**src/rtl/muldiv_seq_pkg.sv**
```systemverilog
// Shared cpu definitions for the iterative multiply/divide unit.
// Function codes, sequencer states and default data width.
package muldiv_seq_pkg;
  localparam int DATA_W = 16;

  localparam logic [3:0] FC_MUL = 4'b0100;
  localparam logic [3:0] FC_DIV = 4'b0101;

  typedef enum logic [1:0] {
    IDLE,
    CALC,
    DONE
  } md_state_e;
endpackage

```
**src/rtl/muldiv_sign_fix.sv**
```systemverilog
// Conditional two's-complement negate of a word pair, either as
// two independent words or as one joined double-width value.
module muldiv_sign_fix #(
  parameter int WIDTH = 16
) (
  input  logic             joint,
  input  logic             neg_hi,
  input  logic             neg_lo,
  input  logic [WIDTH-1:0] x_hi,
  input  logic [WIDTH-1:0] x_lo,
  output logic [WIDTH-1:0] y_hi,
  output logic [WIDTH-1:0] y_lo
);
  logic [2*WIDTH-1:0] wide;

  always_comb begin
    wide = {x_hi, x_lo};
    y_hi = x_hi;
    y_lo = x_lo;
    if (joint) begin
      if (neg_lo) wide = -wide;
      y_hi = wide[2*WIDTH-1:WIDTH];
      y_lo = wide[WIDTH-1:0];
    end else begin
      if (neg_hi) y_hi = -x_hi;
      if (neg_lo) y_lo = -x_lo;
    end
  end
endmodule

```
**src/rtl/muldiv_seq.sv**
```systemverilog
// Iterative signed MUL/DIV sequencer with pipeline stall.
// Optional MULDIV_EARLY_OUT_EN: MUL exits once multiplier bits run out.
module muldiv_seq
  import muldiv_seq_pkg::*;
#(
  parameter int WIDTH = DATA_W
) (
  input  logic             clk,
  input  logic             rst,
  input  logic             start,
  input  logic [3:0]       fc,
  input  logic [WIDTH-1:0] op_a,
  input  logic [WIDTH-1:0] op_b,
  output logic             busy,
  output logic             done,
  output logic             stall,
  output logic [WIDTH-1:0] res_lo,
  output logic [WIDTH-1:0] res_hi,
  output logic             div_by_zero
);
  localparam int CW = $clog2(WIDTH);
`ifdef MULDIV_EARLY_OUT_EN
  localparam bit EARLY = 1'b1;
`else
  localparam bit EARLY = 1'b0;
`endif

  md_state_e state, state_nxt;

  logic [CW-1:0]      count;
  logic               is_mul, sa, sb, dbz_pend;
  logic [2*WIDTH-1:0] acc, acc_nxt, mcand;
  logic [WIDTH-1:0]   mplier;
  logic [WIDTH:0]     abs_a, abs_b, trial;
  logic [WIDTH-1:0]   diff, fix_hi, fix_lo;
  logic               accept, last;

  assign accept = (state == IDLE) & start & ~rst &
                  ((fc == FC_MUL) | (fc == FC_DIV));
  assign busy   = (state != IDLE);
  assign done   = (state == DONE);
  assign stall  = accept | (state == CALC);

  muldiv_sign_fix #(.WIDTH(WIDTH + 1)) u_abs (
    .joint (1'b0),
    .neg_hi(op_a[WIDTH-1]),
    .neg_lo(op_b[WIDTH-1]),
    .x_hi  ({op_a[WIDTH-1], op_a}),
    .x_lo  ({op_b[WIDTH-1], op_b}),
    .y_hi  (abs_a),
    .y_lo  (abs_b)
  );

  // DIV keeps {remainder, dividend} in acc; MUL accumulates the product
  always_comb begin
    trial   = {acc[2*WIDTH-1:WIDTH], acc[WIDTH-1]};
    diff    = WIDTH'(trial - mcand[WIDTH:0]);
    acc_nxt = acc;
    if (is_mul) begin
      if (mplier[0]) acc_nxt = acc + mcand;
    end else if (trial >= mcand[WIDTH:0]) begin
      acc_nxt = {diff, acc[WIDTH-2:0], 1'b1};
    end else begin
      acc_nxt = {trial[WIDTH-1:0], acc[WIDTH-2:0], 1'b0};
    end
  end

  muldiv_sign_fix #(.WIDTH(WIDTH)) u_res (
    .joint (is_mul),
    .neg_hi(sa),
    .neg_lo(sa ^ sb),
    .x_hi  (acc_nxt[2*WIDTH-1:WIDTH]),
    .x_lo  (acc_nxt[WIDTH-1:0]),
    .y_hi  (fix_hi),
    .y_lo  (fix_lo)
  );

  assign last = (count == CW'(WIDTH - 1)) |
                (EARLY & is_mul & (mplier[WIDTH-1:1] == '0));

  always_comb begin
    state_nxt = state;
    unique case (state)
      IDLE: if (accept) state_nxt = CALC;
      CALC: if (last) state_nxt = DONE;
      DONE: state_nxt = IDLE;
      default: state_nxt = IDLE;
    endcase
  end

  always_ff @(posedge clk) begin
    if (rst) begin
      state       <= IDLE;
      count       <= '0;
      is_mul      <= 1'b0;
      sa          <= 1'b0;
      sb          <= 1'b0;
      dbz_pend    <= 1'b0;
      acc         <= '0;
      mcand       <= '0;
      mplier      <= '0;
      res_lo      <= '0;
      res_hi      <= '0;
      div_by_zero <= 1'b0;
    end else begin
      state <= state_nxt;
      if (accept) begin
        is_mul      <= (fc == FC_MUL);
        sa          <= op_a[WIDTH-1];
        sb          <= op_b[WIDTH-1];
        dbz_pend    <= (fc == FC_DIV) & (op_b == '0);
        div_by_zero <= 1'b0;
        count       <= '0;
        mplier      <= abs_b[WIDTH-1:0];
        if (fc == FC_MUL) begin
          mcand <= {{(WIDTH-1){1'b0}}, abs_a};
          acc   <= '0;
        end else begin
          mcand <= {{(WIDTH-1){1'b0}}, abs_b};
          acc   <= {{WIDTH{1'b0}}, abs_a[WIDTH-1:0]};
        end
      end else if (state == CALC) begin
        acc    <= acc_nxt;
        mplier <= mplier >> 1;
        count  <= count + 1'b1;
        if (is_mul) mcand <= mcand << 1;
        if (last) begin
          res_hi      <= fix_hi;
          res_lo      <= dbz_pend ? '1 : fix_lo;
          div_by_zero <= dbz_pend;
        end
      end
    end
  end
endmodule

```
**config.mk**
```make
export PLATFORM = asap7
export DESIGN_NAME = muldiv_seq
export DESIGN_NICKNAME = d
export VERILOG_FILES = /design/src/rtl/muldiv_seq_pkg.sv /design/src/rtl/muldiv_sign_fix.sv /design/src/rtl/muldiv_seq.sv
export SDC_FILE = /design/constraint.sdc
export NUM_CORES = 1
export LEC_CHECK = 0
export BUFFER_PORTS_ARGS = -buffer_cell BUFx4_ASAP7_75t_R
export CAP_MARGIN = 10
export CORE_AREA = 1 1 24.6 24.8
export CORNER = BC
export CTS_CLUSTER_DIAMETER = 25
export DETAILED_ROUTE_END_ITERATION = 10
export DIE_AREA = 0 0 25.6 25.8
export GPL_TIMING_DRIVEN = 0
export PLACE_DENSITY = 0.55
export SKIP_LAST_GASP = 1
export SYNTH_ARGS = -nofsm -noshare
export SYNTH_HDL_FRONTEND = slang
export SYNTH_SLANG_ARGS = --single-unit
```
**constraint.sdc**
```tcl
# times in ps, capacitances in fF
create_clock -name clk -period 430 [get_ports clk]
set_clock_uncertainty 5 [all_clocks]
set_input_delay 43 -clock clk [delete_from_list [all_inputs] [get_ports clk]]
set_output_delay 43 -clock clk [all_outputs]
set_load 1 [all_outputs]
```
==> results.json, run 1 <==
{
  "slew_headroom_pct": 78.3,
  "layout_commonest_cell": "INVx1",
  "rsz0062_at_grt": "true",
  "setup_viol": 1,
  "slew_violations": 0,
  "cts_made_buffers": 17,
  "synth_nets": 1599,
  "hp-class": "primary input to flip-flop",
  "die_w_um": 25.6,
  "leakage_nw": 165,
  "powerDensity_nw_per_um2": 7380,
  "routed_wl_mm": 5.81,
  "num_vias": 15749,
  "num_rows": 87,
  "root_buffer": "BUFx8",
  "hold_viol": 0,
  "period_share_pct": 101,
  "place_area_sq_um": 199,
  "cts_num_sinks": 123,
  "required_ps": 480,
  "vias_per_cell": 8.29,
  "drc": 0,
  "antennaDiodeCount": 0,
  "synth_seq_cells": 123,
  "wire_per_inst_um": 3.06,
  "insertion_delay_ps": 65,
  "ys_seq_area_share_pct": 19.2,
  "crit_fanout": 6,
  "hold_ws_ps": 9.43,
  "crit_type": "flip-flop to flip-flop",
  "worst_slew_pin_slew_ps": 69.5,
  "die-area_sq_um": 660,
  "grt_use_total_pct": 10.4,
  "irDropWorstVdd_mv": 3.69,
  "setup_ws_ps": -2.53,
  "cts_tree": "built",
  "synthToLayoutAreaGrowth_pct": 14.7,
  "synth_cell_types": 45,
  "grt_pass1_wl_mm": 8.18,
  "coreArea_sq_um": 553,
  "ant_nets": 0,
  "avgSynthCellArea_sq_um": 0.120,
  "grt.overflow.total": 0,
  "cts.clk_slew.worst_paths_ps": 10,
  "hold_buffers": 0,
  "place_congestion": 0.618,
  "fmax_mhz": 2310,
  "synthFlopType": "DFFHQNx1",
  "htree_levels": 4,
  "dp_hpwl_mm": 4.60,
  "period_minus_slack_ps": 433,
  "firstDrtPassIters": 6,
  "status": "finished, violations left",
  "nNetsFinal": 1753,
  "cts.path.max_buffers": 2,
  "die_h_um": 25.8,
  "layout_common_cells": "133 x INVx1, 120 x DFFHQNx1, 115 x AND2x2",
  "drive_above_1_share_pct": 48.6,
  "crit_path_end_kind": "flip-flop",
  "nFillCells": 2785,
  "grt_pass1_vias": 13570,
  "violations": "setup timing",
  "yosysWarnings": 1,
  "start_util_pct": 33.7,
  "synth_area_sq_um": 186,
  "pin_count": 75,
  "async_reset_ff_share_pct": 0,
  "io_buffers": 73,
  "arrival_ps": 482,
  "start_kind": "flip-flop",
  "cap_violations": 0,
  "place_ws_ps": -33.5,
  "stdcell_area_sq_um": 214,
  "drt_iter0_drc": 406,
  "grt_max_degree": 17,
  "syn_inst": 1558
}
-- cells in the mapped netlist (all sizes together) (9+ instances only) --
library cell	n	area (sq um)
AND5	9	1.05
OAI21	34	3.97
AOI21	31	3.62
OAI22	32	4.67
NAND3	12	1.92
AND2	116	10.1
OR4	32	3.27
DFFHQN	123	35.9
OA211	74	8.63
NAND2	110	9.62
AOI211	10	1.75
XOR2	43	6.90
INV	135	5.90
OR3	70	6.12
AO21	86	7.52
NOR2	63	5.51
NOR3	13	2.08
XNOR2	104	16.7
AO22	12	1.57
OR2	39	3.44
AND4	23	2.35
BUF	132	10.6
AO221	34	4.96
AO32	19	2.22
OA22	20	2.92
OA21	68	6.94
AND3	37	3.24
MAJ	32	4.20
-- through the flow --
stage	utilization, %	power [mW]	TNS, ps	instances
final	38.7	1.58	-2.53	1899
after global routing	38.7	1.62	-8.19	1899
after CTS	37.7	1.56	0	1850
after detailed placement	36.0	0.900	-282	1805
after global placement	36.0	0.898	-277	1805
after floorplan	-	0.827	0	1558
-- cell type report --
type	instances	area, sq um	area share [%]
clock inverter	14	2.60	1.21
timing repair buffer	135	12.9	6.03
sequential	123	35.9	16.8
clock buffer	18	5.42	2.54
buffer	132	11.6	5.41
multi-input combinational	1168	135	62.9
inverter	135	5.95	2.78
tap	174	5.07	2.37
-- worst paths after layout --
check / from / endpoint / slack (ps) / cells past startpoint
worst max-delay path: mcand[0]$_SDFFE_PP0P_ / res_hi[15]$_SDFFE_PP0P_ / -3 / 18
worst min-delay path: op_b[0] / mplier[0]$_SDFFE_PP0P_ / 9 / 3
worst max register to register: mcand[0]$_SDFFE_PP0P_ / res_hi[15]$_SDFFE_PP0P_ / -3 / 18
worst min register to register: res_hi[8]$_SDFFE_PP0P_ / res_hi[8]$_SDFFE_PP0P_ / 39 / 2
-- cell families (layout without fill, tap and decap cells) --
logic type / Yosys count / in the layout / synth area share (%)
buf+inv: 267 / 434 / 8.87
flops: 123 / 123 / 19.2
simple gates: 530 / 530 / 26.5
fa+ha+maj: 34 / 34 / 2.47
xor+xnor: 147 / 147 / 12.7
compound gates: 457 / 457 / 30.2
-- critical path, cell delays in order (launching register included) --
cell	delay, ps
DFFHQNx1	37
BUFx6f	17
NOR2x2	9
FAx1	19
MAJx2	24
MAJx2	23
OA211x2	29
OA22x2	23
OR3x1	26
AND5x1	18
OR4x1	32
OR3x1	26
OR5x1	35
BUFx6f	17
OR3x1	22
AOI21x1	14
BUFx3	17
OA211x2	20
AOI211x1	7
-- sequential cells by signal, summed over array words and instances (netlist names) --
name,flops
acc,32
count,4
dbz_pend,1
div_by_zero,1
is_mul,1
mcand,32
mplier,16
res_hi,16
res_lo,16
sa,1
sb,1
state,2
-- metal layers --
metal | GRT usage [%] | routed length, um | up-vias
M3 | 20.7 | 2810 | 963
M5 | 2.75 | 139 | 6
M4 | 2.47 | 497 | 121
M2 | 24.6 | 2360 | 8862
M1 | - | - | 5797
M6 | 0 | 4 | 0
M7 | 0 | 0 | -
-- where the power goes --
group	leakage, nW	total [mW]	switching [mW]	internal [mW]
Clock	6.73	0.658	0.267	0.391
Combinational	138	0.475	0.240	0.235
Sequential	20.4	0.446	0.00421	0.442
-- timing repair --
item                                    4_1_cts  5_1_grt
endpoints found under the setup margin       14       16
setup buffers                                13       47
gates resized for setup                      15       34
pin swaps                                    10       42
gates cloned                                  0        2
(Power assumes the default switching activity.)
==> run 2: changes to the inputs <==
Settings changed: BUFFER_PORTS_ARGS -buffer_cell BUFx4_ASAP7_75t_R to unset, DONT_BUFFER_PORTS set to 1, PLACE_DENSITY 0.55 to 0.54.
==> results.json, run 2 (synthesized netlist as in run 1, its figures left out) <==
{
  "drive_above_1_share_pct": 45.5,
  "holdPathStages": 3,
  "slew_headroom_pct": 78.5,
  "coreArea_sq_um": 553,
  "die_h_um": 25.8,
  "period_share_pct": 99.3,
  "antennaDiodeCount": 0,
  "path_delay_family": "simple AND/OR/NAND/NOR gates",
  "drt_iter0_drc": 362,
  "wire_per_inst_um": 3.17,
  "drc": 0,
  "irDropWorstVdd_mv": 3.95,
  "grt.overflow.total": 0,
  "r2r_cells": 18,
  "cts_made_buffers": 17,
  "htree_levels": 4,
  "start_kind": "flip-flop",
  "crit_cells": 18,
  "grt_pass1_wl_mm": 8.16,
  "start_util_pct": 33.7,
  "rrSetupSlack_ps": 3,
  "routed_wl_mm": 5.75,
  "insertion_delay_ps": 66,
  "synthToLayoutAreaGrowth_pct": 9.92,
  "io_buffers": 0,
  "ant_nets": 0,
  "cts_num_sinks": 123,
  "layout_commonest_cell": "INVx1",
  "crit_type": "flip-flop to flip-flop",
  "period_minus_slack_ps": 427,
  "cp_slowest_cell": "DFFHQNx1",
  "place_area_sq_um": 192,
  "reg_top3": "acc (32), mcand (32)",
  "r2r_end": "res_hi[15]$_SDFFE_PP0P_",
  "setup-tns-final_ps": 0,
  "crit_fanout": 6,
  "worst_slew_pin_slew_ps": 68.8,
  "leakage_nw": 155,
  "nNetsFinal": 1668,
  "min_from": "op_a[14]",
  "pin_count": 75,
  "crit_buf_inv": 3,
  "crit_top_cell": "OR3x1",
  "reg2reg_from": "mcand[0]$_SDFFE_PP0P_",
  "cts.path.max_buffers": 2,
  "vias_per_cell": 8.44,
  "num_rows": 87,
  "grt_max_degree": 17,
  "required_ps": 482,
  "layout_common_cells": "134 x INVx1, 121 x DFFHQNx1, 116 x AND2x2",
  "stdcell_area_sq_um": 205,
  "num_vias": 15313,
  "firstDrtPassIters": 5,
  "setup_viol": 0,
  "crit_path_end_kind": "flip-flop",
  "root_buffer": "BUFx8",
  "place_congestion": 0.608,
  "hp-class": "primary input to flip-flop",
  "holdPathEnd": "acc[15]$_SDFFE_PP0P_",
  "die_w_um": 25.6,
  "grt_use_total_pct": 10.3,
  "hold_viol": 0,
  "cp_cell_sequence": "BUFx6f, NOR2x2, FAx1, MAJx2, MAJx2, OA211x2, OA22x2, OR3x1, AND5x1, OR4x1, OR3x1, OR5x1, BUFx6f, OR3x1, AOI21x1, BUFx3, OA211x2, AOI211x1",
  "fmax_mhz": 2340,
  "arrival_ps": 480,
  "cts_tree": "built",
  "die-area_sq_um": 660,
  "cap_violations": 0,
  "dp_hpwl_mm": 4.60,
  "post-route-util_pct": 37.1,
  "grt_pass1_vias": 13352,
  "critPathMaxStageDelay_ps": 38,
  "status": "completed",
  "powerDensity_nw_per_um2": 7780,
  "cts.clk_slew.worst_paths_ps": 10,
  "rsz0062_at_grt": "true",
  "slew_violations": 0
}
run 2: cell types whose count changed in the layout (fill, tap and decap cells not counted), sizes merged:
cell     delta
INV         -1
CKINVDC     -1
BUF        -83
run 2: worst max path at each step:
stage | from | to | slack (ps)
after floorplan | mcand[1]$_SDFFE_PP0P_ | res_hi[7]$_SDFFE_PP0P_ | 0.007
after global routing | mcand[0]$_SDFFE_PP0P_ | res_hi[15]$_SDFFE_PP0P_ | -6
after detailed placement | mcand[1]$_SDFFE_PP0P_ | res_hi[7]$_SDFFE_PP0P_ | -39
after CTS | acc[1]$_SDFFE_PP0P_ | res_hi[15]$_SDFFE_PP0P_ | 2
final | mcand[0]$_SDFFE_PP0P_ | res_hi[15]$_SDFFE_PP0P_ | 3
after global placement | mcand[1]$_SDFFE_PP0P_ | res_hi[7]$_SDFFE_PP0P_ | -37
run 2: worst reg2reg max path: stages, from the launching register on:
cell and delay (ps):
DFFHQNx1 38, BUFx6f 18, NOR2x2 10, FAx1 19, MAJx2 24, MAJx2 23, OA211x2 30, OA22x2 25
OR3x1 27, AND5x1 19, OR4x1 31, OR3x1 27, OR5x1 30, BUFx6f 17, OR3x1 23, AOI21x1 14
BUFx3 17, OA211x2 20, AOI211x1 7
run 2: per-layer routing:
metal | wire length [um] | track usage (%) | vias up
M1 | - | - | 5627
M5 | 99 | 1.67 | 4
M4 | 501 | 2.43 | 100
M2 | 2320 | 25.0 | 8634
M6 | 8 | 0 | 0
M3 | 2820 | 20.9 | 948
M7 | 0 | 0 | -
run 2: through the flow:
step           worst slack (ps)  power (mW)  hold slack [ps]  std cells
6_report                   2.83        1.59             4.95       1814
3_3_place_gp              -37.4       0.880             38.7       1732
3_5_place_dp              -38.9       0.881             38.6       1732
5_1_grt                   -5.71        1.63             1.06       1814
2_1_floorplan           0.00727       0.827             36.8       1558
4_1_cts                    1.80        1.59            0.121       1795
run 2: power by group:
part	internal, mW	total, mW	switching, mW	leakage [nW]
clock	0.434	0.702	0.268	7.32
sequential	0.442	0.446	0.00405	20.4
combinational	0.217	0.447	0.229	127
total	1.09	1.59	0.502	155
run 2: final cells by class:
cell class | count | area [sq um]
inverters | 135 | 5.93
multi-input cells | 1168 | 134
flip-flops and latches | 123 | 35.9
fillers | 2742 | 348
clock inverters | 12 | 2.25
clock buffers | 20 | 6.09
plain buffers | 131 | 11.1
well taps | 174 | 5.07
repair buffers | 51 | 4.24
run 2: repair_timing:
item | 4_1_cts | 5_1_grt
hold buffers | 19 | 0
setup buffers | 13 | 19
resized for setup | 8 | 20
hold endpoints to repair | 40 | 0
setup endpoints to repair | 14 | 16
pin swaps | 9 | 22
==> run 3: changes to the inputs <==
Settings changed: CORE_AREA 1 1 24.6 24.8 to 1 1 22.7 22.9, DIE_AREA 0 0 25.6 25.8 to 0 0 23.7 23.9, PLACE_DENSITY 0.54 to 0.61.
==> results.json, run 3 (synthesized netlist as in run 1, its figures left out) <==
{
  "status": "finished, violations left",
  "violations": "setup timing",
  "die_h_um": 23.9,
  "cts.path.max_buffers": 2,
  "rsz0062_at_grt": "true",
  "die-area_sq_um": 566,
  "crit_fanout": 6,
  "layout_commonest_cell": "INVx1",
  "cap_violations": 0,
  "wire_per_inst_um": 3.08,
  "reg_top3": "acc (32), mcand (32)",
  "worst_slew_pin_slew_ps": 68.1,
  "cp_slowest_cell": "DFFHQNx1",
  "pin_count": 75,
  "crit_top_cell": "OR3x1",
  "period_share_pct": 101,
  "setup-tns-final_ps": -3.58,
  "start_util_pct": 39.9,
  "leakage_nw": 155,
  "num_vias": 15466,
  "cts_made_buffers": 17,
  "m2_length_mm": 2.13,
  "crit_path_end_kind": "flip-flop",
  "firstDrtPassIters": 4,
  "drc": 0,
  "hp-class": "primary input to flip-flop",
  "grt.overflow.total": 0,
  "dp_hpwl_mm": 4.40,
  "start_kind": "flip-flop",
  "antennaDiodeCount": 0,
  "finalPower_mw": 1.64,
  "setup_viol": 1,
  "grt_pass1_wl_mm": 7.90,
  "layout_common_cells": "133 x INVx1, 121 x DFFHQNx1, 116 x AND2x2",
  "drive_above_1_share_pct": 45.4,
  "crit_buf_inv": 2,
  "root_buffer": "BUFx8",
  "cts_num_sinks": 123,
  "place_congestion": 0.635,
  "grt_max_degree": 17,
  "hold_viol": 0,
  "m4WireLength_um": 537,
  "routed_wl_mm": 5.52,
  "critPathMaxStageDelay_ps": 37,
  "drt_iter0_drc": 325,
  "cts_tree": "built",
  "setup_ws_ps": -3.58,
  "cp_cell_sequence": "BUFx6f, NOR2x2, FAx1, MAJx2, MAJx2, OA211x2, OA22x2, OR3x1, AND5x1, OR4x1, OR3x1, OR5x1, BUFx6f, OR3x1, AOI21x1, XNOR2x1, OA211x2",
  "htree_levels": 4,
  "nNetsFinal": 1663,
  "cts.clk_slew.worst_paths_ps": 11,
  "irDropWorstVdd_mv": 4.97,
  "powerDensity_nw_per_um2": 8010,
  "ant_nets": 0,
  "vias_per_cell": 8.62,
  "die_w_um": 23.7,
  "grt_pass1_vias": 13388,
  "coreArea_sq_um": 468,
  "m3_length_mm": 2.76,
  "num_rows": 80,
  "path_delay_family": "simple AND/OR/NAND/NOR gates",
  "crit_type": "flip-flop to flip-flop",
  "arrival_ps": 478,
  "grt_use_total_pct": 11.5,
  "hold_ws_ps": 4.94,
  "insertion_delay_ps": 62,
  "period_minus_slack_ps": 434,
  "required_ps": 475,
  "slew_violations": 0,
  "slew_headroom_pct": 78.7,
  "synthToLayoutAreaGrowth_pct": 9.53,
  "routed.top_layer": "M5",
  "fmax_mhz": 2310,
  "io_buffers": 0
}
-- run 3: layer usage --
| metal | vias up | track usage (%) |
|---|---|---|
| M7 | - | 0 |
| M6 | 0 | 0 |
| M5 | 0 | 2.02 |
| M4 | 107 | 2.91 |
| M3 | 1046 | 24.2 |
| M2 | 8695 | 26.4 |
| M1 | 5618 | - |
-- run 3: power breakdown --
part	total, mW	internal (mW)	switching [mW]
logic	0.453	0.222	0.231
clock network	0.738	0.493	0.245
registers	0.446	0.442	0.00418
total	1.64	1.16	0.480
-- run 3: stage by stage --
| stage | utilization [%] | setup slack [ps] | std cells | area, sq um |
|---|---|---|---|---|
| 2_1_floorplan | - | 0.00727 | 1558 | 187 |
| 3_3_place_gp | 40.9 | -32.1 | 1718 | 191 |
| 3_5_place_dp | 40.9 | -34.7 | 1718 | 191 |
| 4_1_cts | 43.2 | -0.598 | 1778 | 202 |
| 5_1_grt | 43.7 | -12.8 | 1795 | 204 |
| 6_report | 43.7 | -3.58 | 1795 | 204 |
-- run 3: area by class of cell --
class / instances / area, sq um
plain buffers: 132 / 11.3
clock buffers: 25 / 7.23
clock inverters: 7 / 0.948
fillers: 2334 / 263
inverters: 135 / 5.95
multi-input cells: 1168 / 134
flip-flops and latches: 123 / 35.9
well taps: 160 / 4.67
repair buffers: 45 / 3.81
-- run 3: repair_timing --
item / 4_1_cts / 5_1_grt
hold buffers: 13 / 0
endpoints found under the hold margin: 13 / 0
setup buffers: 15 / 17
endpoints found under the setup margin: 14 / 14
gates resized for setup: 15 / 19
pin swaps: 10 / 21
-- run 3: final timing paths --
| check | startpoint | to | slack [ps] | depth (start not counted) |
|---|---|---|---|---|
| max | mcand[0]$_SDFFE_PP0P_ | res_hi[7]$_SDFFE_PP0P_ | -4 | 17 |
| min reg2reg | res_hi[11]$_SDFFE_PP0P_ | res_hi[11]$_SDFFE_PP0P_ | 39 | 2 |
| max reg2reg | mcand[0]$_SDFFE_PP0P_ | res_hi[7]$_SDFFE_PP0P_ | -4 | 17 |
| min | op_a[0] | acc[0]$_SDFFE_PP0P_ | 5 | 2 |
-- run 3: worst reg2reg max path, delay by kind of cell, from the launching register on --
kind / cells / stage delay (ps)
compound gates: 4 / 93
buf+inv: 2 / 34
xor+xnor: 1 / 19
flops: 1 / 37
simple gates: 7 / 166
fa+ha+maj: 3 / 68
